==> config.mk <==
export PLATFORM = asap7
export DESIGN_NAME = pr_region_sequencer_flat
export DESIGN_NICKNAME = d
export VERILOG_FILES = /design/src/rtl/pr_region_sequencer_if.sv /design/src/rtl/pr_region_sequencer.sv /design/src/flat_wrapper.sv
export SDC_FILE = /design/constraint.sdc
export NUM_CORES = 1
export LEC_CHECK = 0
export ABC_AREA = 1
export ABC_CLOCK_PERIOD_IN_PS = 1120
export BUFFER_PORTS_ARGS = -buffer_cell BUFx2_ASAP7_75t_R
export CORE_MARGIN = 0.5
export CORE_UTILIZATION = 55
export CORNER = WC
export CTS_CLUSTER_DIAMETER = 5
export DETAILED_ROUTE_END_ITERATION = 16
export PLACE_DENSITY = 0.87
export SLEW_MARGIN = 20
export SYNTH_ARGS = -nofsm -noshare
export SYNTH_HDL_FRONTEND = slang
export SYNTH_SLANG_ARGS = --single-unit
==> constraint.sdc <==
# times in ps, capacitances in fF
create_clock -name clk -period 1120 [get_ports clk]
set_input_delay 168 -clock clk [delete_from_list [all_inputs] [get_ports clk]]
set_output_delay 168 -clock clk [all_outputs]
set_load 2 [all_outputs]
==> src/rtl/pr_region_sequencer_if.sv <==
// Command channel between the host control path and pr_region_sequencer.
// The host drives the master side; the sequencer implements the slave side.
interface pr_region_sequencer_if #(
    parameter int REGION_W = 2
);
    logic                cmd_valid;
    logic                cmd_ready;
    logic [REGION_W-1:0] cmd_region;
    logic [1:0]          cmd_op;
    logic                cmd_err;

    modport master (
        output cmd_valid, cmd_region, cmd_op,
        input  cmd_ready, cmd_err
    );

    modport slave (
        input  cmd_valid, cmd_region, cmd_op,
        output cmd_ready, cmd_err
    );
endinterface

==> src/rtl/pr_region_sequencer.sv <==
// Per-region freeze -> timed reset -> unfreeze handshake sequencer for PR regions.
// Define PR_SEQ_TIMEOUT_EN to add a per-region handshake timeout that traps to ERROR.
module pr_region_sequencer #(
    parameter int NUM_REGIONS    = 3,
    parameter int REGION_W       = 2,
    parameter int RESET_CYCLES   = 16,
    parameter int TIMEOUT_CYCLES = 1024
) (
    input  logic                     clk,
    input  logic                     reset_n,
    pr_region_sequencer_if.slave     cmd,
    output logic [NUM_REGIONS-1:0]   freeze_req,
    input  logic [NUM_REGIONS-1:0]   freeze_status,
    output logic [NUM_REGIONS-1:0]   unfreeze_req,
    input  logic [NUM_REGIONS-1:0]   unfreeze_status,
    output logic [NUM_REGIONS-1:0]   region_reset,
    input  logic [2*NUM_REGIONS-1:0] illegal_req,
    output logic [3*NUM_REGIONS-1:0] region_state,
    output logic [NUM_REGIONS-1:0]   region_err,
    output logic                     done_irq
);

    typedef enum logic [2:0] {
        ST_RUNNING      = 3'd0,
        ST_FREEZE_REQ   = 3'd1,
        ST_FROZEN       = 3'd2,
        ST_RESET        = 3'd3,
        ST_UNFREEZE_REQ = 3'd4,
        ST_ERROR        = 3'd5
    } state_e;

    typedef enum logic [1:0] {
        OP_FREEZE   = 2'b00,
        OP_UNFREEZE = 2'b01,
        OP_CLEAR    = 2'b10,
        OP_RSVD     = 2'b11
    } op_e;

    localparam int RST_W = (RESET_CYCLES > 1) ? $clog2(RESET_CYCLES) : 1;
    localparam logic [RST_W-1:0] RST_LOAD = RST_W'(RESET_CYCLES - 1);

    if (NUM_REGIONS < 1 || NUM_REGIONS > 16 || (2 ** REGION_W) < NUM_REGIONS ||
        RESET_CYCLES < 1 || TIMEOUT_CYCLES < 2) begin : g_param_check
        $error("pr_region_sequencer: illegal parameter combination");
    end

    state_e           state_q   [NUM_REGIONS];
    state_e           state_d   [NUM_REGIONS];
    logic [RST_W-1:0] rst_cnt_q [NUM_REGIONS];
    logic [RST_W-1:0] rst_cnt_d [NUM_REGIONS];

    logic                   cmd_fire;
    logic                   cmd_in_range;
    logic                   cmd_ready_c;
    logic [NUM_REGIONS-1:0] cmd_hit;
    logic [NUM_REGIONS-1:0] tmo_hit;
    logic [NUM_REGIONS-1:0] err_set;
    logic [NUM_REGIONS-1:0] err_clr;
    logic                   cmd_bad;
    logic                   done_set;
    logic                   done_clr;
    logic                   cmd_err_q;

    assign cmd_in_range = int'(cmd.cmd_region) < NUM_REGIONS;
    assign cmd_fire     = cmd.cmd_valid && cmd_ready_c;
    assign cmd.cmd_ready = cmd_ready_c;
    assign cmd.cmd_err   = cmd_err_q;

    // Busy regions stall the channel; an out-of-range index is accepted so it can be flagged.
    always_comb begin
        cmd_ready_c = 1'b1;
        cmd_hit     = '0;
        for (int r = 0; r < NUM_REGIONS; r++) begin
            if (int'(cmd.cmd_region) == r) begin
                cmd_hit[r] = cmd.cmd_valid;
                if (state_q[r] == ST_FREEZE_REQ || state_q[r] == ST_RESET ||
                    state_q[r] == ST_UNFREEZE_REQ) begin
                    cmd_ready_c = 1'b0;
                end
            end
        end
        cmd_hit = cmd_hit & {NUM_REGIONS{cmd_ready_c}};
    end

`ifdef PR_SEQ_TIMEOUT_EN
    localparam int TMO_W = $clog2(TIMEOUT_CYCLES);
    localparam logic [TMO_W-1:0] TMO_LAST = TMO_W'(TIMEOUT_CYCLES - 1);

    logic [TMO_W-1:0] tmo_cnt_q [NUM_REGIONS];

    // Counter is zero on the first cycle of a handshake state, so it hits after TIMEOUT_CYCLES cycles.
    always_ff @(posedge clk or negedge reset_n) begin
        if (!reset_n) begin
            for (int r = 0; r < NUM_REGIONS; r++) tmo_cnt_q[r] <= '0;
        end else begin
            for (int r = 0; r < NUM_REGIONS; r++) begin
                if ((state_q[r] == ST_FREEZE_REQ || state_q[r] == ST_UNFREEZE_REQ) &&
                    state_d[r] == state_q[r]) begin
                    tmo_cnt_q[r] <= tmo_cnt_q[r] + TMO_W'(1);
                end else begin
                    tmo_cnt_q[r] <= '0;
                end
            end
        end
    end

    always_comb begin
        for (int r = 0; r < NUM_REGIONS; r++) tmo_hit[r] = (tmo_cnt_q[r] == TMO_LAST);
    end
`else
    assign tmo_hit = '0;
`endif

    // NOTE: every variable gets a default before any branch, otherwise always_comb infers latches.
    always_comb begin
        cmd_bad  = cmd_fire && !cmd_in_range;
        done_set = 1'b0;
        done_clr = 1'b0;
        err_set  = '0;
        err_clr  = '0;
        for (int r = 0; r < NUM_REGIONS; r++) begin
            state_d[r]   = state_q[r];
            rst_cnt_d[r] = rst_cnt_q[r];
            case (state_q[r])
                ST_RUNNING: begin
                    if (cmd_hit[r]) begin
                        if (cmd.cmd_op == OP_FREEZE) state_d[r] = ST_FREEZE_REQ;
                        else                         cmd_bad = 1'b1;
                    end
                end
                ST_FREEZE_REQ: begin
                    // Illegal request beats acknowledge; acknowledge beats timeout.
                    if (illegal_req[2*r +: 2] != 2'b00) begin
                        state_d[r] = ST_ERROR;
                        err_set[r] = 1'b1;
                    end else if (freeze_status[r]) begin
                        state_d[r] = ST_FROZEN;
                        done_set   = 1'b1;
                    end else if (tmo_hit[r]) begin
                        state_d[r] = ST_ERROR;
                        err_set[r] = 1'b1;
                    end
                end
                ST_FROZEN: begin
                    if (cmd_hit[r]) begin
                        if (cmd.cmd_op == OP_UNFREEZE) begin
                            state_d[r]   = ST_RESET;
                            rst_cnt_d[r] = RST_LOAD;
                        end else begin
                            cmd_bad = 1'b1;
                        end
                    end
                end
                ST_RESET: begin
                    if (rst_cnt_q[r] == '0) state_d[r] = ST_UNFREEZE_REQ;
                    else                    rst_cnt_d[r] = rst_cnt_q[r] - RST_W'(1);
                end
                ST_UNFREEZE_REQ: begin
                    if (illegal_req[2*r +: 2] != 2'b00) begin
                        state_d[r] = ST_ERROR;
                        err_set[r] = 1'b1;
                    end else if (unfreeze_status[r]) begin
                        state_d[r] = ST_RUNNING;
                        done_set   = 1'b1;
                    end else if (tmo_hit[r]) begin
                        state_d[r] = ST_ERROR;
                        err_set[r] = 1'b1;
                    end
                end
                ST_ERROR: begin
                    if (cmd_hit[r]) begin
                        if (cmd.cmd_op == OP_CLEAR) begin
                            state_d[r] = ST_FROZEN;
                            err_clr[r] = 1'b1;
                            done_clr   = 1'b1;
                        end else begin
                            cmd_bad = 1'b1;
                        end
                    end
                end
                default: state_d[r] = ST_RUNNING;
            endcase
        end
    end

    // NOTE: the per-region state array is control state, not storage, so every entry is reset.
    always_ff @(posedge clk or negedge reset_n) begin
        if (!reset_n) begin
            for (int r = 0; r < NUM_REGIONS; r++) begin
                state_q[r]   <= ST_RUNNING;
                rst_cnt_q[r] <= '0;
            end
            freeze_req   <= '0;
            unfreeze_req <= '0;
            region_reset <= '0;
            region_err   <= '0;
            done_irq     <= 1'b0;
            cmd_err_q    <= 1'b0;
        end else begin
            // NOTE: non-blocking assignments so every register samples pre-edge values.
            for (int r = 0; r < NUM_REGIONS; r++) begin
                state_q[r]      <= state_d[r];
                rst_cnt_q[r]    <= rst_cnt_d[r];
                // Decoding next state keeps the registered outputs aligned with state_q.
                freeze_req[r]   <= (state_d[r] == ST_FREEZE_REQ);
                unfreeze_req[r] <= (state_d[r] == ST_UNFREEZE_REQ);
                region_reset[r] <= (state_d[r] == ST_RESET) || (state_d[r] == ST_ERROR);
            end
            region_err <= (region_err & ~err_clr) | err_set;
            done_irq   <= done_set | (done_irq & ~done_clr);
            cmd_err_q  <= cmd_bad;
        end
    end

    always_comb begin
        region_state = '0;
        for (int r = 0; r < NUM_REGIONS; r++) region_state[3*r +: 3] = state_q[r];
    end

endmodule

==> src/flat_wrapper.sv <==
// flat-port wrapper written by rule: the top's interface ports become plain ports
module pr_region_sequencer_flat 
#(
    parameter int NUM_REGIONS    = 3,
    parameter int REGION_W       = 2,
    parameter int RESET_CYCLES   = 16,
    parameter int TIMEOUT_CYCLES = 1024
)
  (clk, reset_n, freeze_req, freeze_status, unfreeze_req, unfreeze_status, region_reset, illegal_req, region_state, region_err, done_irq, cmd_cmd_valid, cmd_cmd_region, cmd_cmd_op, cmd_cmd_ready, cmd_cmd_err);
  pr_region_sequencer_if #(.REGION_W(REGION_W)) cmd_i ();
  input  logic clk;
  input  logic reset_n;
  output logic [NUM_REGIONS-1:0] freeze_req;
  input  logic [NUM_REGIONS-1:0] freeze_status;
  output logic [NUM_REGIONS-1:0] unfreeze_req;
  input  logic [NUM_REGIONS-1:0] unfreeze_status;
  output logic [NUM_REGIONS-1:0] region_reset;
  input  logic [2*NUM_REGIONS-1:0] illegal_req;
  output logic [3*NUM_REGIONS-1:0] region_state;
  output logic [NUM_REGIONS-1:0] region_err;
  output logic done_irq;
  input wire logic [$bits(cmd_i.cmd_valid)-1:0] cmd_cmd_valid;
  input wire logic [$bits(cmd_i.cmd_region)-1:0] cmd_cmd_region;
  input wire logic [$bits(cmd_i.cmd_op)-1:0] cmd_cmd_op;
  output wire logic [$bits(cmd_i.cmd_ready)-1:0] cmd_cmd_ready;
  output wire logic [$bits(cmd_i.cmd_err)-1:0] cmd_cmd_err;
  assign cmd_i.cmd_valid = cmd_cmd_valid;
  assign cmd_i.cmd_region = cmd_cmd_region;
  assign cmd_i.cmd_op = cmd_cmd_op;
  assign cmd_cmd_ready = cmd_i.cmd_ready;
  assign cmd_cmd_err = cmd_i.cmd_err;
  pr_region_sequencer #(.NUM_REGIONS(NUM_REGIONS), .REGION_W(REGION_W), .RESET_CYCLES(RESET_CYCLES), .TIMEOUT_CYCLES(TIMEOUT_CYCLES)) u_core (.clk(clk), .reset_n(reset_n), .cmd(cmd_i), .freeze_req(freeze_req), .freeze_status(freeze_status), .unfreeze_req(unfreeze_req), .unfreeze_status(unfreeze_status), .region_reset(region_reset), .illegal_req(illegal_req), .region_state(region_state), .region_err(region_err), .done_irq(done_irq));
endmodule
==> asap7_excerpts/config.mk <==
# From asap7/config.mk (excerpt)
# The design's config.mk overrides what is set with ?=.
export DONT_USE_CELLS          = *x1p*_ASAP7* *xp*_ASAP7*
export DONT_USE_CELLS          += SDF* ICG*
export IO_PLACER_H             ?= M4
export IO_PLACER_V             ?= M5
export PLACE_DENSITY ?= 0.60
export MIN_ROUTING_LAYER       ?= M2
export MIN_CLK_ROUTING_LAYER   ?= M4
export MAX_ROUTING_LAYER       ?= M7
==> asap7_excerpts/tech.lef <==
# From asap7/lef/asap7_tech_1x_201209.lef (excerpt)
LAYER M1
  TYPE ROUTING ;
  DIRECTION VERTICAL ;
  PITCH 0.036 ;
  WIDTH 0.018 ;
END M1
LAYER M2
  TYPE ROUTING ;
  DIRECTION HORIZONTAL ;
  WIDTH 0.018 ;
  PITCH 0.045 0.036 ;
END M2
LAYER M3
  TYPE ROUTING ;
  DIRECTION VERTICAL ;
  PITCH 0.036 ;
  WIDTH 0.018 ;
END M3
LAYER M4
  TYPE ROUTING ;
  DIRECTION HORIZONTAL ;
  PITCH 0.048 ;
  WIDTH 0.024 ;
END M4
LAYER M5
  TYPE ROUTING ;
  DIRECTION VERTICAL ;
  PITCH 0.048 ;
  WIDTH 0.024 ;
END M5
LAYER M6
  TYPE ROUTING ;
  DIRECTION HORIZONTAL ;
  PITCH 0.064 ;
  WIDTH 0.032 ;
END M6
LAYER M7
  TYPE ROUTING ;
  DIRECTION VERTICAL ;
  PITCH 0.064 ;
  WIDTH 0.032 ;
  TYPE ROUTING ;
  DIRECTION VERTICAL ;
END M7
# From asap7/lef/asap7sc7p5t_28_R_1x_220121a.lef (excerpt)
SITE asap7sc7p5t
  CLASS CORE ;
  SIZE 0.054 BY 0.270 ;
END asap7sc7p5t
==> asap7_excerpts/setRC.tcl <==
# From asap7/setRC.tcl (excerpt)
# kohm/um and fF/um, for estimates until the routed wires are extracted.
set_layer_rc -layer M2 -resistance 4.62311E-02 -capacitance 1.84542E-01
set_layer_rc -layer M3 -resistance 3.63251E-02 -capacitance 1.53955E-01
set_layer_rc -layer M4 -resistance 2.03083E-02 -capacitance 1.89434E-01
set_layer_rc -layer M5 -resistance 1.93005E-02 -capacitance 1.71593E-01
set_layer_rc -layer M6 -resistance 1.18619E-02 -capacitance 1.76146E-01
set_layer_rc -layer M7 -resistance 1.25311E-02 -capacitance 1.47030E-01
set_wire_rc -signal -resistance 3.23151E-02 -capacitance 1.73323E-01
set_wire_rc -clock -resistance 5.13971E-02 -capacitance 1.44549E-01
==> asap7_excerpts/cells.lib <==
/* Excerpt of the cell library that the flow read, with its values unchanged. Cells: for some kinds
   of gate, the type with the most total area after synthesis of run 1. It also covers part of the
   worst setup path after layout of run 1. Some of that path's arcs have their delay table, with
   only the index points near the path's slews and loads. Further tables are examples, with their
   first few index points only. All files have the units and conditions of the first. Everything
   else is left out. */
/* asap7/lib/NLDM/asap7sc7p5t_AO_RVT_SS_nldm_211120.lib.gz */
library (asap7sc7p5t_AO_RVT_SS_nldm_211120) {
  delay_model : table_lookup;
  capacitive_load_unit (1,ff);
  leakage_power_unit : "1pW";
  time_unit : "1ps";
  voltage_unit : "1V";
  nom_temperature : 100;
  nom_voltage : 0.63;
  operating_conditions (PVT_0P63V_100C) {
    process : 1;
    temperature : 100;
    voltage : 0.63;
  }
  lu_table_template (delay_template_7x7_x1) {
    variable_1 : input_net_transition;
    variable_2 : total_output_net_capacitance;
  }
  cell (AOI21x1_ASAP7_75t_R) {
    area : 0.11664;
    pin (Y) {
      direction : output;
      function : "(!A1 * !B) + (!A2 * !B)";
      timing () {
        related_pin : "A1";
        timing_sense : negative_unate;
        timing_type : combinational;
        cell_rise (delay_template_7x7_x1) {
          index_1 ("20, 40");
          index_2 ("5.76, 11.52");
          values ( \
            "50.7573, 87.3244", \
            "55.6323, 92.2663" \
          );
        }
      }
    }
    pin (A1) {
      direction : input;
      capacitance : 1.02945;
      rise_capacitance : 1.02081;
      fall_capacitance : 1.02945;
    }
    pin (A2) {
      direction : input;
      capacitance : 0.885352;
      rise_capacitance : 0.885352;
      fall_capacitance : 0.883103;
    }
    pin (B) {
      direction : input;
      capacitance : 1.06635;
      rise_capacitance : 1.06635;
      fall_capacitance : 1.06424;
    }
  }
}
/* asap7/lib/NLDM/asap7sc7p5t_INVBUF_RVT_SS_nldm_220122.lib.gz */
library (asap7sc7p5t_INVBUF_RVT_SS_nldm_211120) {
  lu_table_template (delay_template_7x7_x1) {
    variable_1 : input_net_transition;
    variable_2 : total_output_net_capacitance;
  }
  cell (BUFx2_ASAP7_75t_R) {
    area : 0.0729;
    pin (Y) {
      direction : output;
      function : "A";
      timing () {
        related_pin : "A";
        timing_sense : positive_unate;
        timing_type : combinational;
        cell_fall (delay_template_7x7_x1) {
          index_1 ("40, 80");
          index_2 ("1.44, 2.88, 5.76");
          values ( \
            "39.9892, 44.6455, 52.5143", \
            "51.0861, 56.051, 64.2226" \
          );
        }
      }
    }
    pin (A) {
      direction : input;
      capacitance : 0.5065;
      rise_capacitance : 0.5065;
      fall_capacitance : 0.506375;
    }
  }
  cell (INVx1_ASAP7_75t_R) {
    area : 0.04374;
    leakage_power () {
      value : 707.158;
    }
    pin (Y) {
      direction : output;
      function : "!A";
    }
    pin (A) {
      direction : input;
      capacitance : 0.578766;
      rise_capacitance : 0.578766;
      fall_capacitance : 0.578112;
    }
  }
  cell (INVx2_ASAP7_75t_R) {
    area : 0.05832;
    pin (Y) {
      direction : output;
      function : "!A";
      timing () {
        related_pin : "A";
        timing_sense : negative_unate;
        timing_type : combinational;
        cell_fall (delay_template_7x7_x1) {
          index_1 ("40, 80, 160");
          index_2 ("1.44, 2.88");
          values ( \
            "17.0873, 22.8326", \
            "23.0666, 31.2309", \
            "31.041, 42.288" \
          );
        }
      }
    }
    pin (A) {
      direction : input;
      capacitance : 1.10936;
      rise_capacitance : 1.10936;
      fall_capacitance : 1.10765;
    }
  }
}
/* asap7/lib/NLDM/asap7sc7p5t_OA_RVT_SS_nldm_211120.lib.gz */
library (asap7sc7p5t_OA_RVT_SS_nldm_211120) {
  cell (OAI21x1_ASAP7_75t_R) {
    area : 0.11664;
    leakage_power () {
      value : 1909.21;
    }
    pin (Y) {
      direction : output;
      function : "(!A1 * !A2) + (!B)";
    }
    pin (A1) {
      direction : input;
      capacitance : 1.02824;
      rise_capacitance : 1.02824;
      fall_capacitance : 1.01848;
    }
    pin (A2) {
      direction : input;
      capacitance : 0.874367;
      rise_capacitance : 0.874367;
      fall_capacitance : 0.872499;
    }
    pin (B) {
      direction : input;
      capacitance : 1.16756;
      rise_capacitance : 1.16664;
      fall_capacitance : 1.16756;
    }
  }
}
/* asap7/lib/NLDM/asap7sc7p5t_SEQ_RVT_SS_nldm_220123.lib */
library (asap7sc7p5t_SEQ_RVT_SS_nldm_220123) {
  lu_table_template (delay_template_7x7) {
    variable_1 : input_net_transition;
    variable_2 : total_output_net_capacitance;
  }
  power_lut_template (passive_power_template_7x1) {
    variable_1 : input_transition_time;
  }
  cell (DFFASRHQNx1_ASAP7_75t_R) {
    area : 0.37908;
    leakage_power () {
      value : 4004.39;
    }
    pin (QN) {
      direction : output;
      function : "IQN";
      timing () {
        related_pin : "CLK";
        timing_sense : non_unate;
        timing_type : rising_edge;
        cell_rise (delay_template_7x7) {
          index_1 ("40, 80");
          index_2 ("2.88, 5.76, 11.52");
          values ( \
            "109.524, 131.846, 170.7", \
            "120.426, 142.748, 181.592" \
          );
        }
      }
    }
    pin (CLK) {
      direction : input;
      capacitance : 0.433982;
      rise_capacitance : 0.433982;
      fall_capacitance : 0.433396;
      internal_power () {
        when : "(!D * !RESETN * !SETN * !QN)";
        rise_power (passive_power_template_7x1) {
          index_1 ("5, 10, 20");
          values ( \
            "0.212268, 0.210696, 0.208206" \
          );
        }
      }
    }
    pin (D) {
      direction : input;
      capacitance : 0.527811;
      rise_capacitance : 0.527811;
      fall_capacitance : 0.521693;
    }
    pin (RESETN) {
      direction : input;
      capacitance : 0.704025;
      rise_capacitance : 0.704025;
      fall_capacitance : 0.701066;
    }
    pin (SETN) {
      direction : input;
      capacitance : 1.02641;
      rise_capacitance : 1.02641;
      fall_capacitance : 1.0259;
    }
    ff (IQN,IQNN) {
      clear : "!SETN";
      clocked_on : "CLK";
      next_state : "!D";
      preset : "!RESETN";
    }
  }
}
/* asap7/lib/NLDM/asap7sc7p5t_SIMPLE_RVT_SS_nldm_211120.lib.gz */
library (asap7sc7p5t_SIMPLE_RVT_SS_nldm_211120) {
  lu_table_template (delay_template_7x7_x1) {
    variable_1 : input_net_transition;
    variable_2 : total_output_net_capacitance;
  }
  cell (NOR2x1_ASAP7_75t_R) {
    area : 0.08748;
    leakage_power () {
      value : 1352.53;
    }
    pin (Y) {
      direction : output;
      function : "(!A * !B)";
    }
    pin (A) {
      direction : input;
      capacitance : 0.940205;
      rise_capacitance : 0.913092;
      fall_capacitance : 0.940205;
    }
    pin (B) {
      direction : input;
      capacitance : 0.955654;
      rise_capacitance : 0.955654;
      fall_capacitance : 0.953931;
    }
  }
  cell (NOR3x2_ASAP7_75t_R) {
    area : 0.2916;
    pin (Y) {
      direction : output;
      function : "(!A * !B * !C)";
      timing () {
        related_pin : "B";
        timing_sense : negative_unate;
        timing_type : combinational;
        cell_fall (delay_template_7x7_x1) {
          index_1 ("80, 160, 320");
          index_2 ("5.76, 11.52");
          values ( \
            "52.1988, 68.0783", \
            "72.1211, 93.9449", \
            "101.836, 131.595" \
          );
        }
      }
    }
    pin (A) {
      direction : input;
      capacitance : 2.50344;
      rise_capacitance : 2.50344;
      fall_capacitance : 2.49566;
    }
    pin (B) {
      direction : input;
      capacitance : 2.43679;
      rise_capacitance : 2.37101;
      fall_capacitance : 2.43679;
    }
    pin (C) {
      direction : input;
      capacitance : 2.24021;
      rise_capacitance : 2.15452;
      fall_capacitance : 2.24021;
    }
  }
}
=== Word-level counts from Yosys, hierarchy flattened ===
Index checks and enable logic that the tools add are counted.

* Register bits: 35
* Input port bits: 19
* Output and inout bits: 24
* Logic and storage cells: 205

* $add $sub $neg: 3
* Order comparisons: 1
* Equal/unequal tests: 40
* Muxes and demuxes: 110
* Bitwise gates (word level): 7
* Reductions and logical operators: 32

{| class="wikitable"
|+ Operator list
! operator !! count
|-
| $mux W3 || 33
|-
| $mux W1 || 58
|-
| $pmux W3 S6 || 3
|-
| $eq A3 B3 Y1 const B || 12
|-
| $mux W4 || 7
|-
| $eq A3 B2 Y1 const B || 9
|-
| $pmux W4 S2 || 3
|-
| $eq A3 B1 Y1 const B || 6
|-
| $logic_not A4 Y1 || 3
|-
| $ne A2 B1 Y1 const B || 6
|-
| $reduce_and A4 Y1 || 3
|-
| $reduce_bool A2 Y1 || 6
|-
| $sub A4 B1 Y4 const B || 3
|-
| $logic_not A3 Y1 || 3
|-
| $logic_or A1 B1 Y1 || 9
|-
| $pmux W1 S3 || 3
|-
| $and A3 B3 Y3 || 2
|-
| $eq A2 B2 Y1 const B || 3
|-
| $ne A2 B2 Y1 const B || 3
|-
| $pmux W1 S2 || 3
|-
| $reduce_or A2 Y1 || 3
|-
| $logic_not A2 Y1 || 2
|-
| $not A3 Y3 || 1
|-
| $or A3 B3 Y3 || 1
|-
| other kinds (7) || 8
|}

=== Longest topological paths before layout ===
Gate-level depths: netlist of run 1.

* Word-level depth: 21
* Depth in mapped cells: 10
* Depth with buffers taken out: 9

=== Worst setup path before layout of run 1 ===
Ideal clock, no wire load.

* Path kind: input-to-output
* Start: in cmd_cmd_region[1]
* End: out cmd_cmd_ready
* Arrival: 325.8 ps
* Data required time: 952.0 ps
* Path slack: 626.2 ps
* Stages: 5
* Buffers on the path: 0
* Cells stage by stage: INVx2 NOR2x1 INVx1 AOI21x1 NOR3x2

* Cells in the longest elaborated chain, start to end: 6
* Elaborated cells between the ends (all ways): 8
* Classes of those cells: 2 x eq/ne; 5 x mux; 1 x reduce/logical

{| class="wikitable"
|+ RTL lines
! what !! line !! RTL
|-
| start: declaration || flat_wrapper.sv:23 || <nowiki>input wire logic [$bits(cmd_i.cmd_region)-1:0] cmd_cmd_region;</nowiki>
|-
| $logic_not A2 Y1 || pr_region_sequencer.sv:74 || <nowiki>if (int'(cmd.cmd_region) == r) begin</nowiki>
|-
| $mux W1 || pr_region_sequencer.sv:74 ||
|-
| $mux W1 || pr_region_sequencer.sv:76 || <nowiki>if (state_q[r] == ST_FREEZE_REQ || state_q[r] == ST_RESET ||</nowiki>
|-
| $mux W1 || pr_region_sequencer.sv:74 ||
|-
| $mux W1 || pr_region_sequencer.sv:76 ||
|-
| $mux W1 * || pr_region_sequencer.sv:74 ||
|-
| end: declaration || flat_wrapper.sv:25 || <nowiki>output wire logic [$bits(cmd_i.cmd_ready)-1:0] cmd_cmd_ready;</nowiki>
|}

Every way passes the cells marked *; elsewhere a longest branch is shown, timed or not.

=== Worst setup path after layout of run 1 ===
* Start: reg u_core.state_q, in the netlist u_core.region_state[8]
* End: out cmd_cmd_ready

* Cells in the longest elaborated chain, start to end: 5
* Elaborated cells between the ends (all ways): 7
* Classes of those cells: 3 x eq/ne; 2 x mux; 2 x reduce/logical

{| class="wikitable"
|+ RTL lines
! what !! line !! RTL
|-
| start: declaration || pr_region_sequencer.sv:47 || <nowiki>state_e state_q [NUM_REGIONS];</nowiki>
|-
| start signal: indexed assignment || pr_region_sequencer.sv:202 || <nowiki>state_q[r] <= state_d[r];</nowiki>
|-
| $eq A3 B1 Y1 or $eq A3 B2 Y1 (tied branches) || pr_region_sequencer.sv:76 ||
|-
| $logic_or A1 B1 Y1 || pr_region_sequencer.sv:76 ||
|-
| $logic_or A1 B1 Y1 * || pr_region_sequencer.sv:76 ||
|-
| $mux W1 * || pr_region_sequencer.sv:76 ||
|-
| $mux W1 * || pr_region_sequencer.sv:74 ||
|}

Marked as above.

=== Cells and area after synthesis of run 1, for the excerpt's cell types ===
{| class="wikitable"
|+ Cells by type
! library cell !! count !! area of all instances (µm²)
|-
| DFFASRHQNx1 || 35 || 13.268
|-
| OAI21x1 || 32 || 3.732
|-
| NOR2x1 || 39 || 3.412
|-
| INVx1 || 58 || 2.537
|-
| AOI21x1 || 13 || 1.516
|-
| INVx2 || 12 || 0.700
|-
| NOR3x2 || 1 || 0.292
|-
| other types (20) || 117 || 13.312
|-
| total || 307 || 38.768
|}

=== Slew, load and delay along the final worst setup path of run 1 ===
Loads are pin plus wire capacitance. Wire resistance can move a delay away from a plain table lookup.

* Path kind: reg-to-output
* Clock arrival at the launching flip-flop: 79.7 ps

{| class="wikitable"
|+ Arc by arc
! library cell !! pins !! edges !! input wire delay (ps) !! input transition (ps) !! load (fF) !! cell delay (ps)
|-
| DFFASRHQNx1 || CLK -> QN || rise -> rise || 0.0 || 55.4 || 5.67 || 135.0
|-
| INVx5 || A -> Y || rise -> fall || 0.6 || 101.9 || 4.84 || 28.5
|-
| NOR2x2 || B -> Y || fall -> rise || 0.5 || 33.2 || 4.32 || 30.0
|-
| INVx2 || A -> Y || rise -> fall || 0.3 || 51.1 || 2.08 || 21.5
|-
| AOI21x1 || A1 -> Y || fall -> rise || 0.1 || 22.9 || 6.53 || 55.9
|-
| NOR3x2 || B -> Y || rise -> fall || 1.0 || 106.3 || 6.85 || 62.0
|-
| BUFx2 || A -> Y || fall -> fall || 0.2 || 64.0 || 2.09 || 48.8
|}

* Arrival: 464.2 ps
* Data required time: 952.0 ps
* Path slack: 487.8 ps

==> results of run 1 <==
-- synthesized netlist by cell type (all sizes together) --
library cell,number,area [um2]
INV,71,3.34
NOR2,41,3.70
DFFASRHQN,35,13.3
OAI21,32,3.73
AND3,19,1.66
NAND2,18,1.57
NOR3,14,2.38
AO21,13,1.14
AOI21,13,1.52
AND2,12,1.05
NAND3,10,1.87
OA21,8,0.816
AOI22,4,0.583
OR3,4,0.350
XNOR2,3,0.481
XOR2,3,0.481
AO22,2,0.262
AO221,1,0.146
AO32,1,0.117
AOI211,1,0.175
BUF,1,0.0875
TIEHI,1,0.0437
-- area by class of cell --
class | instances | share of cell area
Sequential cell | 35 | 0.291
Inverter | 71 | 0.0733
Clock buffer | 6 | 0.00960
Clock inverter | 2 | 0.00320
Timing Repair Buffer | 42 | 0.0672
Tap cell | 60 | 0.0384
Tie cell | 35 | 0.0336
Multi-Input combinational cell | 199 | 0.484
-- stage by stage --
| step | instances | total power, mW | setup slack [ps] |
|---|---|---|---|
| final | 450 | 0.186 | 488 |
| after global placement | 442 | 0.170 | 527 |
| after global routing | 450 | 0.194 | 471 |
| after detailed placement | 442 | 0.172 | 518 |
| after CTS | 450 | 0.186 | 489 |
| after floorplan | 341 | 0.152 | 626 |
-- kinds of logic (layout without fill, tap and decap cells) --
| group | after synthesis | count (layout) |
|---|---|---|
| AND/OR/NAND/NOR | 118 | 118 |
| AO/OA/AOI/OAI | 75 | 75 |
| buffers and inverters | 72 | 121 |
| flip-flops | 35 | 35 |
| XOR/XNOR | 6 | 6 |
| other | 1 | 35 |
-- power by group --
part           internal, mW  total [mW]  leakage, nW  switching, mW
registers            0.0454      0.0581         85.8         0.0127
clock network       0.00485      0.0147         7.78        0.00982
logic                0.0454       0.113          336         0.0674
total                0.0956       0.186          430         0.0899
-- state kept, by name, summed over array words and instances (netlist names) --
signal / count
u_core.rst_cnt_q: 12
u_core.region_state: 9
u_core.freeze_req: 3
u_core.region_err: 3
u_core.region_reset: 3
u_core.unfreeze_req: 3
u_core.cmd.cmd_err: 1
u_core.done_irq: 1
-- worst max-delay path by stage --
stage | start | end | slack, ps | cells past startpoint
2_1_floorplan | cmd_cmd_region[1] | cmd_cmd_ready | 626 | 5
3_3_place_gp | cmd_cmd_region[1] | cmd_cmd_ready | 527 | 7
3_5_place_dp | cmd_cmd_region[1] | cmd_cmd_ready | 518 | 7
4_1_cts | u_core.region_state[8] | cmd_cmd_ready | 489 | 6
5_1_grt | u_core.region_state[8] | cmd_cmd_ready | 471 | 6
6_report | u_core.region_state[8] | cmd_cmd_ready | 488 | 6
-- metal layers --
metal / track usage / up-vias / wire (um)
M6: 0 / 0 / 0
M2: 0.263 / 1503 / 262
M4: 0.0289 / 18 / 91
M1: - / 1106 / -
M7: 0 / - / 0
M3: 0.209 / 185 / 350
M5: 0.0243 / 0 / 13
==> summary.md, run 1 <==
| Metric | Value |
|---|---|
| DR vias/cell | `6.25` |
| Final-layout fill cell count | `351` |
| Placer's final routability congestion estimate | `0.566` |
| Endpoint of the most critical register-to-register path | `u_core.unfreeze_req[2]` |
| Resize count post-CTS | `0` |
| Layout overhead on the synthesized area | `17.5%` |
| Max frequency | `1580 MHz` |
| Synthesized netlist cell count | `307` |
| Area used by multi-input combinational logic | `22.0 um2` |
| Residual overflow from global routing | `0` |
| Placed cell areas | `45.0 um2` |
| Worst slack on hold paths | `96.6 ps` |
| Run status | `complete, no violations` |
| Full die area | `88.3 um2` |
| Reg-to-reg setup timing slack | `637 ps` |
| TritonCTS clock tree | `built` |
| Number of buffers and inverters on the critical path | `3` |
| End of the worst hold path | `u_core.rst_cnt_q[10]` |
| Wire length per cell after detailed routing | `1.59 um` |
| Post-Layout Inst Area | `45.6 um2` |
| Start point of the worst min-delay path | `u_core.rst_cnt_q[10]` |
| Post-synthesis simple-gate area fraction | `0.325` |
| Combined global-route utilization of all metal layers | `0.108` |
| Post-synthesis adder-cell area fraction | `0` |
| Pre-antenna DRT Iters | `3` |
| R2R Path Start | `u_core.region_state[2]` |
| Compound-Gate Fraction of Synth Area | `0.219` |
| Power density cells | `4080 nW/um2` |
| Horizontal die dimension | `9.40 um` |
| Total of flip-flops plus latches after synthesis | `35` |
| Initial core utilization | `0.576` |
| H-tree levels | `2` |
| Start-to-end type of the worst setup path | `reg -> out` |
| I/O pin total | `43` |
| Number of port buffers | `42` |
| Leakage power summed over all cells | `430 nW` |
| Count of hold-fix buffers inserted at cts | `0` |
| Sequential cell area | `13.3 um2` |
| Signal arrival time at the worst endpoint | `464 ps` |
| Via total after detailed routing | `2,812` |
| Number of sinks on the clock net | `35` |
| Worst-path fanout max | `5` |
| Kind of capture point of the worst setup path | `primary output` |
| DRC viols | `0` |
| MaxCap Viol Count | `0` |
| Cell count of the worst hold path | `1` |
| Share of the synthesized netlist area taken by xor and xnor gates | `0.0248` |
| Worst slew slack as a fraction of its limit | `0.275` |
| Cell chain of the critical path | `INVx5 -> NOR2x2 -> INVx2 -> AOI21x1 -> NOR3x2 -> BUFx2` |
| Final Skew | `10.3 ps` |
| Clock latency of the later-clocked register in the worst-skew pair | `80 ps` |
| Setup total negative slack | `0 ps` |
| Number of post-CTS setup repair buffers | `0` |
| Part of the cycle the worst path needs | `0.565` |
| Finished Core Util | `0.676` |
| Maximum number of pins on one net before global-route repair | `36` |
| Overall routed net length | `717 um` |
| Final nets | `408` |
| Combinational family with the most area after synthesis | `simple AND/OR/NAND/NOR gates` |
| Maximum clock path buffer count | `2` |
| Worst-path cell with the longest stage delay | `DFFASRHQNx1` |
| Critical path data required time | `952 ps` |
| VDD IR max | `0.000928 V` |
| Global-route wire length before repair | `1200 um` |
| Slew at the pin with the worst max-slew slack | `232 ps` |
| Unrepaired setup endpoints after global routing | `no` |
| Min Clock Period, post-route | `632 ps` |
| Detailed placer's ending HPWL | `610 um` |
| Post-synthesis average cell area | `0.126 um2` |
| Class of the tightest hold or removal check | `reg -> reg` |
| Number of distinct library cells after synthesis | `27` |
| Share of layout cells above drive strength 1 | `0.241` |
| Clock transition at path regs | `55 ps` |
| Total clock buffers created by CTS | `5` |
| Fraction of the yosys area taken by sequential cells | `0.342` |
| Residual antenna-violating net count after detailed routing | `0` |
| Critical path's largest stage delay | `135 ps` |
| Number of failing setup endpoints in the final timing report | `0` |
| Synthesized area | `38.8 um2` |
| Commonest cells after routing, fill and taps aside | `INVx1, BUFx2, NOR2x1, DFFASRHQNx1, TIEHIx1` |
| Gate family responsible for the most delay along the worst path | `flip-flops` |
| Leading cell type in the layout, fill and taps excluded | `INVx1` |
| Final Hold Vio Count | `0` |
| Critical Path Source Type | `flip-flop` |
| CTS Root Cell | `BUFx2` |
| Placeable core region | `67.4 um2` |
| Vias in the first global route | `2,680` |
| Row cnt | `30` |
| Total count of max-transition violations in the final report | `0` |
| Synth warn | `1` |
| Worst R2R Path Depth | `8` |
| DIE HEIGHT | `9.40 um` |
| Total inserted antenna cells | `0` |
| First-iteration detailed-routing DRC count | `42` |
Note: power is estimated with default switching activity, not from simulation.
==> inputs of run 2 (changes only) <==
--- a/config.mk
+++ b/config.mk
@@ -5,11 +5,11 @@
 export SDC_FILE = /design/constraint.sdc
 export NUM_CORES = 1
 export LEC_CHECK = 0
-export ABC_AREA = 1
-export ABC_CLOCK_PERIOD_IN_PS = 1120
+export ABC_AREA = 0
+export ABC_CLOCK_PERIOD_IN_PS = 566
 export BUFFER_PORTS_ARGS = -buffer_cell BUFx2_ASAP7_75t_R
 export CORE_MARGIN = 0.5
-export CORE_UTILIZATION = 55
+export CORE_UTILIZATION = 52
 export CORNER = WC
 export CTS_CLUSTER_DIAMETER = 5
 export DETAILED_ROUTE_END_ITERATION = 16
==> constraint.sdc (replaced) <==
# times in ps, capacitances in fF
create_clock -name clk -period 566 [get_ports clk]
set_input_delay 84.9 -clock clk [delete_from_list [all_inputs] [get_ports clk]]
set_output_delay 84.9 -clock clk [all_outputs]
set_load 2 [all_outputs]
==> summary.md, run 2 <==
| Metric | Value |
|---|---|
| Final nets | `381 (-6.6%)` |
| Share of layout cells above drive strength 1 | `0.356 (+0.115)` |
| Resize count post-CTS | `0 (unchanged)` |
| Wl on M2 | `254 um (-3.1%)` |
| Clock transition at path regs | `49 ps (-7 ps)` |
| Min Clock Period, post-route | `541 ps` |
| Cell accounting for the most synthesized area | `DFFASRHQNx1` |
| Vias in the first global route | `2,644 (-1.3%)` |
| Overall routed net length | `713 um (-0.56%)` |
| Slew at the pin with the worst max-slew slack | `172 ps (-59.9 ps)` |
| MaxCap Viol Count | `0 (unchanged)` |
| Class of the tightest hold or removal check | `in -> async` |
| Total clock buffers created by CTS | `5 (unchanged)` |
| Combinational share of power | `0.586 (-0.023)` |
| Maximum clock path buffer count | `2 (unchanged)` |
| Worst R2R Path Depth | `5 (-3)` |
| Fraction of the yosys area taken by sequential cells | `0.356 (+0.0134)` |
| I/O pin total | `43 (unchanged)` |
| Unrepaired setup endpoints after global routing | `no` |
| Full die area | `89.7 um2 (+1.6%)` |
| Total inserted antenna cells | `0 (unchanged)` |
| WL M3 | `351 um (+0.29%)` |
| Pre-antenna DRT Iters | `3 (unchanged)` |
| Register ranked first by flip-flop count | `u_core.rst_cnt_q` |
| Detailed placer's ending HPWL | `545 um (-11%)` |
| Residual overflow from global routing | `0 (unchanged)` |
| Number of distinct library cells after synthesis | `40 (+48%)` |
| Leading cell type in the layout, fill and taps excluded | `BUFx2` |
| Post-synthesis average cell area | `0.129 um2 (+1.9%)` |
| CTS Root Cell | `BUFx2` |
| Top cell types by occurrence after synthesis | `INVx1, DFFASRHQNx1, OR3x1, AND2x2, AND3x1` |
| Via total after detailed routing | `2,959 (+5.2%)` |
| Worst slew slack as a fraction of its limit | `0.462 (+0.187)` |
| VDD IR max | `0.00191 V (+110%)` |
| Maximum number of pins on one net before global-route repair | `36 (unchanged)` |
| Row cnt | `31 (+3.3%)` |
| Synth area leaders | `DFFASRHQNx1, INVx1, OA211x2` |
| Layout overhead on the synthesized area | `16.5%` |
| Fraction of power consumed by sequential logic | `0.310 (-0.003)` |
| Number of sinks on the clock net | `35 (unchanged)` |
| Number of port buffers | `42 (unchanged)` |
| Critical Path Source Type | `flip-flop` |
| Total of flip-flops plus latches after synthesis | `35 (unchanged)` |
| Worst-path fanout max | `9 (+4)` |
| Synthesized area | `37.3 um2 (-3.8%)` |
| Finished Core Util | `0.616 (-0.0600)` |
| Start-to-end type of the worst setup path | `reg -> out` |
| First-iteration detailed-routing DRC count | `41 (-2.4%)` |
| TritonCTS clock tree | `built` |
| Horizontal die dimension | `9.47 um (+0.80%)` |
| DRC viols | `0 (unchanged)` |
| Power density cells | `7780 nW/um2 (+91%)` |
| Global-route wire length before repair | `1160 um (-3.9%)` |
| Setup total negative slack | `0 ps (unchanged)` |
| Clock latency of the later-clocked register in the worst-skew pair | `76 ps (-4 ps)` |
| Final Hold Vio Count | `0 (unchanged)` |
| Wire length per cell after detailed routing | `1.68 um (+5.5%)` |
| Number of failing setup endpoints in the final timing report | `0 (unchanged)` |
| Part of the cycle the worst path needs | `0.955` |
| Leakage power summed over all cells | `432 nW (+0.57%)` |
| DIE HEIGHT | `9.47 um (+0.80%)` |
| Switching Fraction | `0.418 (-0.0659)` |
| Flip-flop count of the largest register after layout | `12 (unchanged)` |
| Signal arrival time at the worst endpoint | `456 ps (-8 ps)` |
| Clock share of power | `0.104 (+0.025)` |
| Final-layout fill cell count | `375 (+6.8%)` |
| Total length of routed M4 wires | `88 um (-3.3%)` |
| Critical path data required time | `481 ps (-471 ps)` |
| Net switching power | `0.141 mW (+57%)` |
| Kind of capture point of the worst setup path | `primary output` |
| Internal power component | `0.197 mW (+110%)` |
| Placed cell areas | `42.1 um2 (-6.5%)` |
| DR vias/cell | `6.98 (+12%)` |
| Total count of max-transition violations in the final report | `0 (unchanged)` |
| Placer's final routability congestion estimate | `0.576 (+1.8%)` |
| Max frequency | `1850 MHz` |
| Flip-flop cell with the highest count after synthesis | `DFFASRHQNx1` |
| Share of Yosys cell area claimed by the top area cell type | `0.356 (+0.0134)` |
| Commonest cells after routing, fill and taps aside | `BUFx2, INVx1, DFFASRHQNx1, TIEHIx1, OR3x1` |
| Run status | `complete, no violations` |
| Combined global-route utilization of all metal layers | `0.101 (-0.00695)` |
| Post-Layout Inst Area | `43.5 um2 (-4.6%)` |
| Most common cell in the netlist | `INVx1` |
| H-tree levels | `2 (unchanged)` |
| Initial core utilization | `0.529 (-0.0464)` |
| Residual antenna-violating net count after detailed routing | `0 (unchanged)` |
| Async set-reset flop share out of synthesis | `1.00 (unchanged)` |
| Synth warn | `1 (unchanged)` |
| Final Skew | `7.76 ps (-2.53 ps)` |
| Placeable core region | `70.5 um2 (+4.7%)` |
| Synthesized netlist cell count | `290 (-5.5%)` |
## run 2: cell types whose count changed after synthesis, moves of 8 or more
cell	before	now
NOR2x1	39	13
NOR3x1	13	2
NAND3x1	8	0
AND4x1	0	8
OA211x2	0	13
AOI21x1	13	3
OAI21x1	32	7
OR2x2	0	8
BUFx2	0	10
INVx1	58	39
OR4x1	0	11
OR3x1	4	17
## run 2: per-layer routing
metal / up-vias / track usage / part of all wire
M7: - / 0 / 0
M6: 0 / 0 / 0
M5: 0 / 0.0270 / 0.027
M4: 26 / 0.0237 / 0.12
M3: 244 / 0.198 / 0.49
M2: 1560 / 0.243 / 0.36
M1: 1129 / - / -
## run 2: final timing paths
| path | from | end | slack [ps] |
|---|---|---|---|
| worst max-delay path | u_core.region_state[8] | cmd_cmd_ready | 25 |
| worst min-delay path | reset_n | u_core.region_state[8] | 17 |
| worst max register to register | u_core.region_state[8] | u_core.rst_cnt_q[1] | 105 |
| worst min register to register | u_core.region_err[0] | u_core.region_err[0] | 83 |
| max in group asynchronous | reset_n | u_core.rst_cnt_q[10] | 469 |
| min in group clk | unfreeze_status[0] | u_core.region_state[2] | 59 |
## run 2: through the flow
step	worst slack [ps]	std cells	hold slack, ps	total power [mW]
2_1_floorplan	141	324	56.7	0.287
3_3_place_gp	118	412	83.4	0.297
3_5_place_dp	111	412	83.5	0.300
4_1_cts	17.3	419	48.2	0.335
5_1_grt	10.3	424	12.7	0.351
6_report	25.2	424	17.2	0.338
## run 2: power groups by stage
stage | logic (mW) | registers, mW | clock network (mW)
after floorplan | 0.194 | 0.0929 | 0
after global placement | 0.190 | 0.108 | 0
after detailed placement | 0.192 | 0.108 | 0
after CTS | 0.193 | 0.106 | 0.0362
after global routing | 0.207 | 0.107 | 0.0376
final | 0.198 | 0.105 | 0.0352
## run 2: cell type report
class	count	area [um2]	share of cell area
multi-input combinational	189	20.0	0.461
clock buffer	7	0.744	0.0171
inverter	46	2.14	0.0493
tie	35	1.53	0.0352
sequential	35	13.3	0.305
tap	62	1.81	0.0416
timing repair buffer	50	3.92	0.0902
## run 2: repair_timing
item,CTS,global route
hold buffers,0,1
hold endpoints to repair,0,4
setup buffers,0,2
endpoints found under the setup margin,0,1
## run 2: cells by family after synthesis
logic type | Yosys count | synth area share
AOI/OAI and AO/OA | 67 | 0.221
xor gates and xnor gates | 5 | 0.0215
and+or+nand+nor | 117 | 0.295
DFF | 35 | 0.356
other | 1 | 0.00117
buffers and inverters | 65 | 0.106
## run 2: worst max-delay path: stages, from the launching register on
cell and delay [ps]:
DFFASRHQNx1 145, INVx2 44, AND3x1 42, OA211x2 55
OR3x1 47, INVx1 15, BUFx2 31
==> inputs of run 3 (changes only) <==
--- a/config.mk
+++ b/config.mk
@@ -9,11 +9,12 @@
 export ABC_CLOCK_PERIOD_IN_PS = 566
 export BUFFER_PORTS_ARGS = -buffer_cell BUFx2_ASAP7_75t_R
 export CORE_MARGIN = 0.5
-export CORE_UTILIZATION = 52
+export CORE_UTILIZATION = 54
 export CORNER = WC
+export CTS_BUF_LIST = BUFx8_ASAP7_75t_R
 export CTS_CLUSTER_DIAMETER = 5
 export DETAILED_ROUTE_END_ITERATION = 16
-export PLACE_DENSITY = 0.87
+export PLACE_DENSITY = 0.89
 export SLEW_MARGIN = 20
 export SYNTH_ARGS = -nofsm -noshare
 export SYNTH_HDL_FRONTEND = slang
==> constraint.sdc (replaced) <==
# times in ps, capacitances in fF
create_clock -name clk -period 566 [get_ports clk]
set_input_delay 84.9 -clock clk [delete_from_list [all_inputs] [get_ports clk]]
set_output_delay 84.9 -clock clk [all_outputs]
set_load 10 [all_outputs]
==> summary.md, run 3 (synthesized netlist as in run 2, its figures left out) <==
| Metric | Value |
|---|---|
| Maximum clock path buffer count | `2 (unchanged)` |
| Run status | `complete, no violations` |
| Clock transition at path regs | `21 ps (-28 ps)` |
| Overall power consumption | `0.395 mW (+17%)` |
| H-tree levels | `2 (unchanged)` |
| Slew at the pin with the worst max-slew slack | `143 ps (-29.5 ps)` |
| Residual overflow from global routing | `0 (unchanged)` |
| Area used by multi-input combinational logic | `20.0 um2 (unchanged)` |
| Class of the tightest hold or removal check | `in -> async` |
| Wl on M2 | `251 um (-1.2%)` |
| Worst slew slack as a fraction of its limit | `0.554 (+0.0922)` |
| First-iteration detailed-routing DRC count | `55 (+34%)` |
| Resize count post-CTS | `0 (unchanged)` |
| DRC viols | `0 (unchanged)` |
| VDD IR max | `0.00225 V (+18%)` |
| Final-layout fill cell count | `349 (-6.9%)` |
| Start-to-end type of the worst setup path | `reg -> out` |
| Total count of max-transition violations in the final report | `0 (unchanged)` |
| WL M3 | `341 um (-2.8%)` |
| Number of sinks on the clock net | `35 (unchanged)` |
| Sequential cell area | `13.3 um2 (unchanged)` |
| Finished Core Util | `0.651 (+0.0350)` |
| Critical path data required time | `481 ps (about the same)` |
| Initial core utilization | `0.558 (+0.0284)` |
| Placer's final routability congestion estimate | `0.580 (+0.80%)` |
| DR vias/cell | `6.98 (about the same)` |
| Final Hold Vio Count | `0 (unchanged)` |
| Total clock buffers created by CTS | `5 (unchanged)` |
| Row cnt | `30 (-3.2%)` |
| Number of post-CTS setup repair buffers | `0 (unchanged)` |
| Min Clock Period, post-route | `551 ps (+10.1 ps)` |
| Number of failing setup endpoints in the final timing report | `0 (unchanged)` |
| Signal arrival time at the worst endpoint | `466 ps (+10 ps)` |
| Detailed placer's ending HPWL | `546 um (+0.11%)` |
| Maximum number of pins on one net before global-route repair | `36 (unchanged)` |
| Kind of capture point of the worst setup path | `primary output` |
| Register ranked first by flip-flop count | `u_core.rst_cnt_q` |
| Horizontal die dimension | `9.31 um (-1.7%)` |
| DIE HEIGHT | `9.31 um (-1.7%)` |
| MaxCap Viol Count | `0 (unchanged)` |
| Residual antenna-violating net count after detailed routing | `0 (unchanged)` |
| Share of layout cells above drive strength 1 | `0.351 (-0.00552)` |
| Number of port buffers | `42 (unchanged)` |
| Leading cell type in the layout, fill and taps excluded | `BUFx2` |
| Clock latency of the later-clocked register in the worst-skew pair | `67 ps (-9 ps)` |
| Wire length per cell after detailed routing | `1.66 um (-1.1%)` |
| Max frequency | `1820 MHz (-1.8%)` |
| Total inserted antenna cells | `0 (unchanged)` |
| Combined global-route utilization of all metal layers | `0.101 (+0.000537)` |
| Worst-path fanout max | `9 (unchanged)` |
| Flip-flop count of the largest register after layout | `12 (unchanged)` |
| Leakage power summed over all cells | `437 nW (+1.1%)` |
| Total length of routed M4 wires | `90 um (+2.3%)` |
| Layout overhead on the synthesized area | `16.8%` |
| TritonCTS clock tree | `built` |
| Count of hold-fix buffers inserted at cts | `0 (unchanged)` |
| Via total after detailed routing | `2,944 (-0.51%)` |
| Full die area | `86.7 um2 (-3.3%)` |
| Pre-antenna DRT Iters | `4 (+1)` |
| Commonest cells after routing, fill and taps aside | `BUFx2, INVx1, DFFASRHQNx1, TIEHIx1, OR3x1` |
| Final nets | `380 (-0.26%)` |
| Placeable core region | `66.9 um2 (-5.1%)` |
| Part of the cycle the worst path needs | `0.973 (+0.0179)` |
| CTS Root Cell | `BUFx8` |
| Overall routed net length | `702 um (-1.5%)` |
| Setup total negative slack | `0 ps (unchanged)` |
| Final Skew | `2.80 ps (-4.97 ps)` |
| Power density cells | `9050 nW/um2 (+16%)` |
| Critical Path Source Type | `flip-flop` |
| I/O pin total | `43 (unchanged)` |
| Vias in the first global route | `2,632 (-0.45%)` |
| Global-route wire length before repair | `1150 um (-0.43%)` |
| Unrepaired setup endpoints after global routing | `no` |
-- run 3: changes by cell type in the layout (fill, tap and decap cells not counted), sizes merged --
cell,before,now
BUF,57,54
INV,46,49
-- run 3: through the flow --
| step | instances | hold WS [ps] | worst slack (ps) | area, um2 |
|---|---|---|---|---|
| final | 422 | 9.51 | 15.1 | 43.6 |
| after CTS | 420 | 68.5 | 19.0 | 43.2 |
| after detailed placement | 412 | 83.4 | 98.5 | 42.2 |
| after global placement | 412 | 83.6 | 105 | 42.2 |
| after global routing | 422 | 8.24 | 6.67 | 43.6 |
| after floorplan | 324 | 56.7 | 96.5 | 38.8 |
-- run 3: cell type report --
| cell class | instances | share of cell area |
|---|---|---|
| clock buffers | 5 | 0.0201 |
| tie cells | 35 | 0.0351 |
| well taps | 60 | 0.0401 |
| multi-input cells | 189 | 0.460 |
| clock inverters | 3 | 0.00334 |
| flip-flops and latches | 35 | 0.304 |
| inverters | 46 | 0.0492 |
| repair buffers | 49 | 0.0880 |
-- run 3: path summary, 6_finish.rpt --
check                                       start                     end  slack (ps)  cells after the start
min in group clk               unfreeze_status[0]  u_core.region_state[2]          76                      3
setup / recovery           u_core.region_state[8]           cmd_cmd_ready          15                      6
setup reg to reg           u_core.region_state[7]    u_core.freeze_req[2]         117                      5
hold reg to reg              u_core.region_err[0]    u_core.region_err[0]          84                      1
hold / removal                            reset_n     u_core.rst_cnt_q[0]          10                      1
max in group asynchronous                 reset_n      u_core.cmd.cmd_err         448                      3
-- run 3: critical path, cell delays in order, from the launching register on --
cell and delay (ps):
DFFASRHQNx1 137, INVx2 42, AND3x1 41, OA211x2 55, OR3x1 49, INVx1 16, BUFx2 57
-- run 3: report_power, final --
part           switching, mW  internal, mW
Clock                 0.0190        0.0243
Sequential            0.0247        0.0809
Combinational          0.147        0.0985
Total                  0.190         0.204
-- run 3: layer usage --
| metal | vias to the layer above | global-route usage | part of all wire |
|---|---|---|---|
| M7 | - | 0 | 0 |
| M6 | 0 | 0 | 0 |
| M4 | 26 | 0.0249 | 0.13 |
| M5 | 0 | 0.0240 | 0.027 |
| M3 | 228 | 0.197 | 0.49 |
| M2 | 1562 | 0.250 | 0.36 |
| M1 | 1128 | - | - |
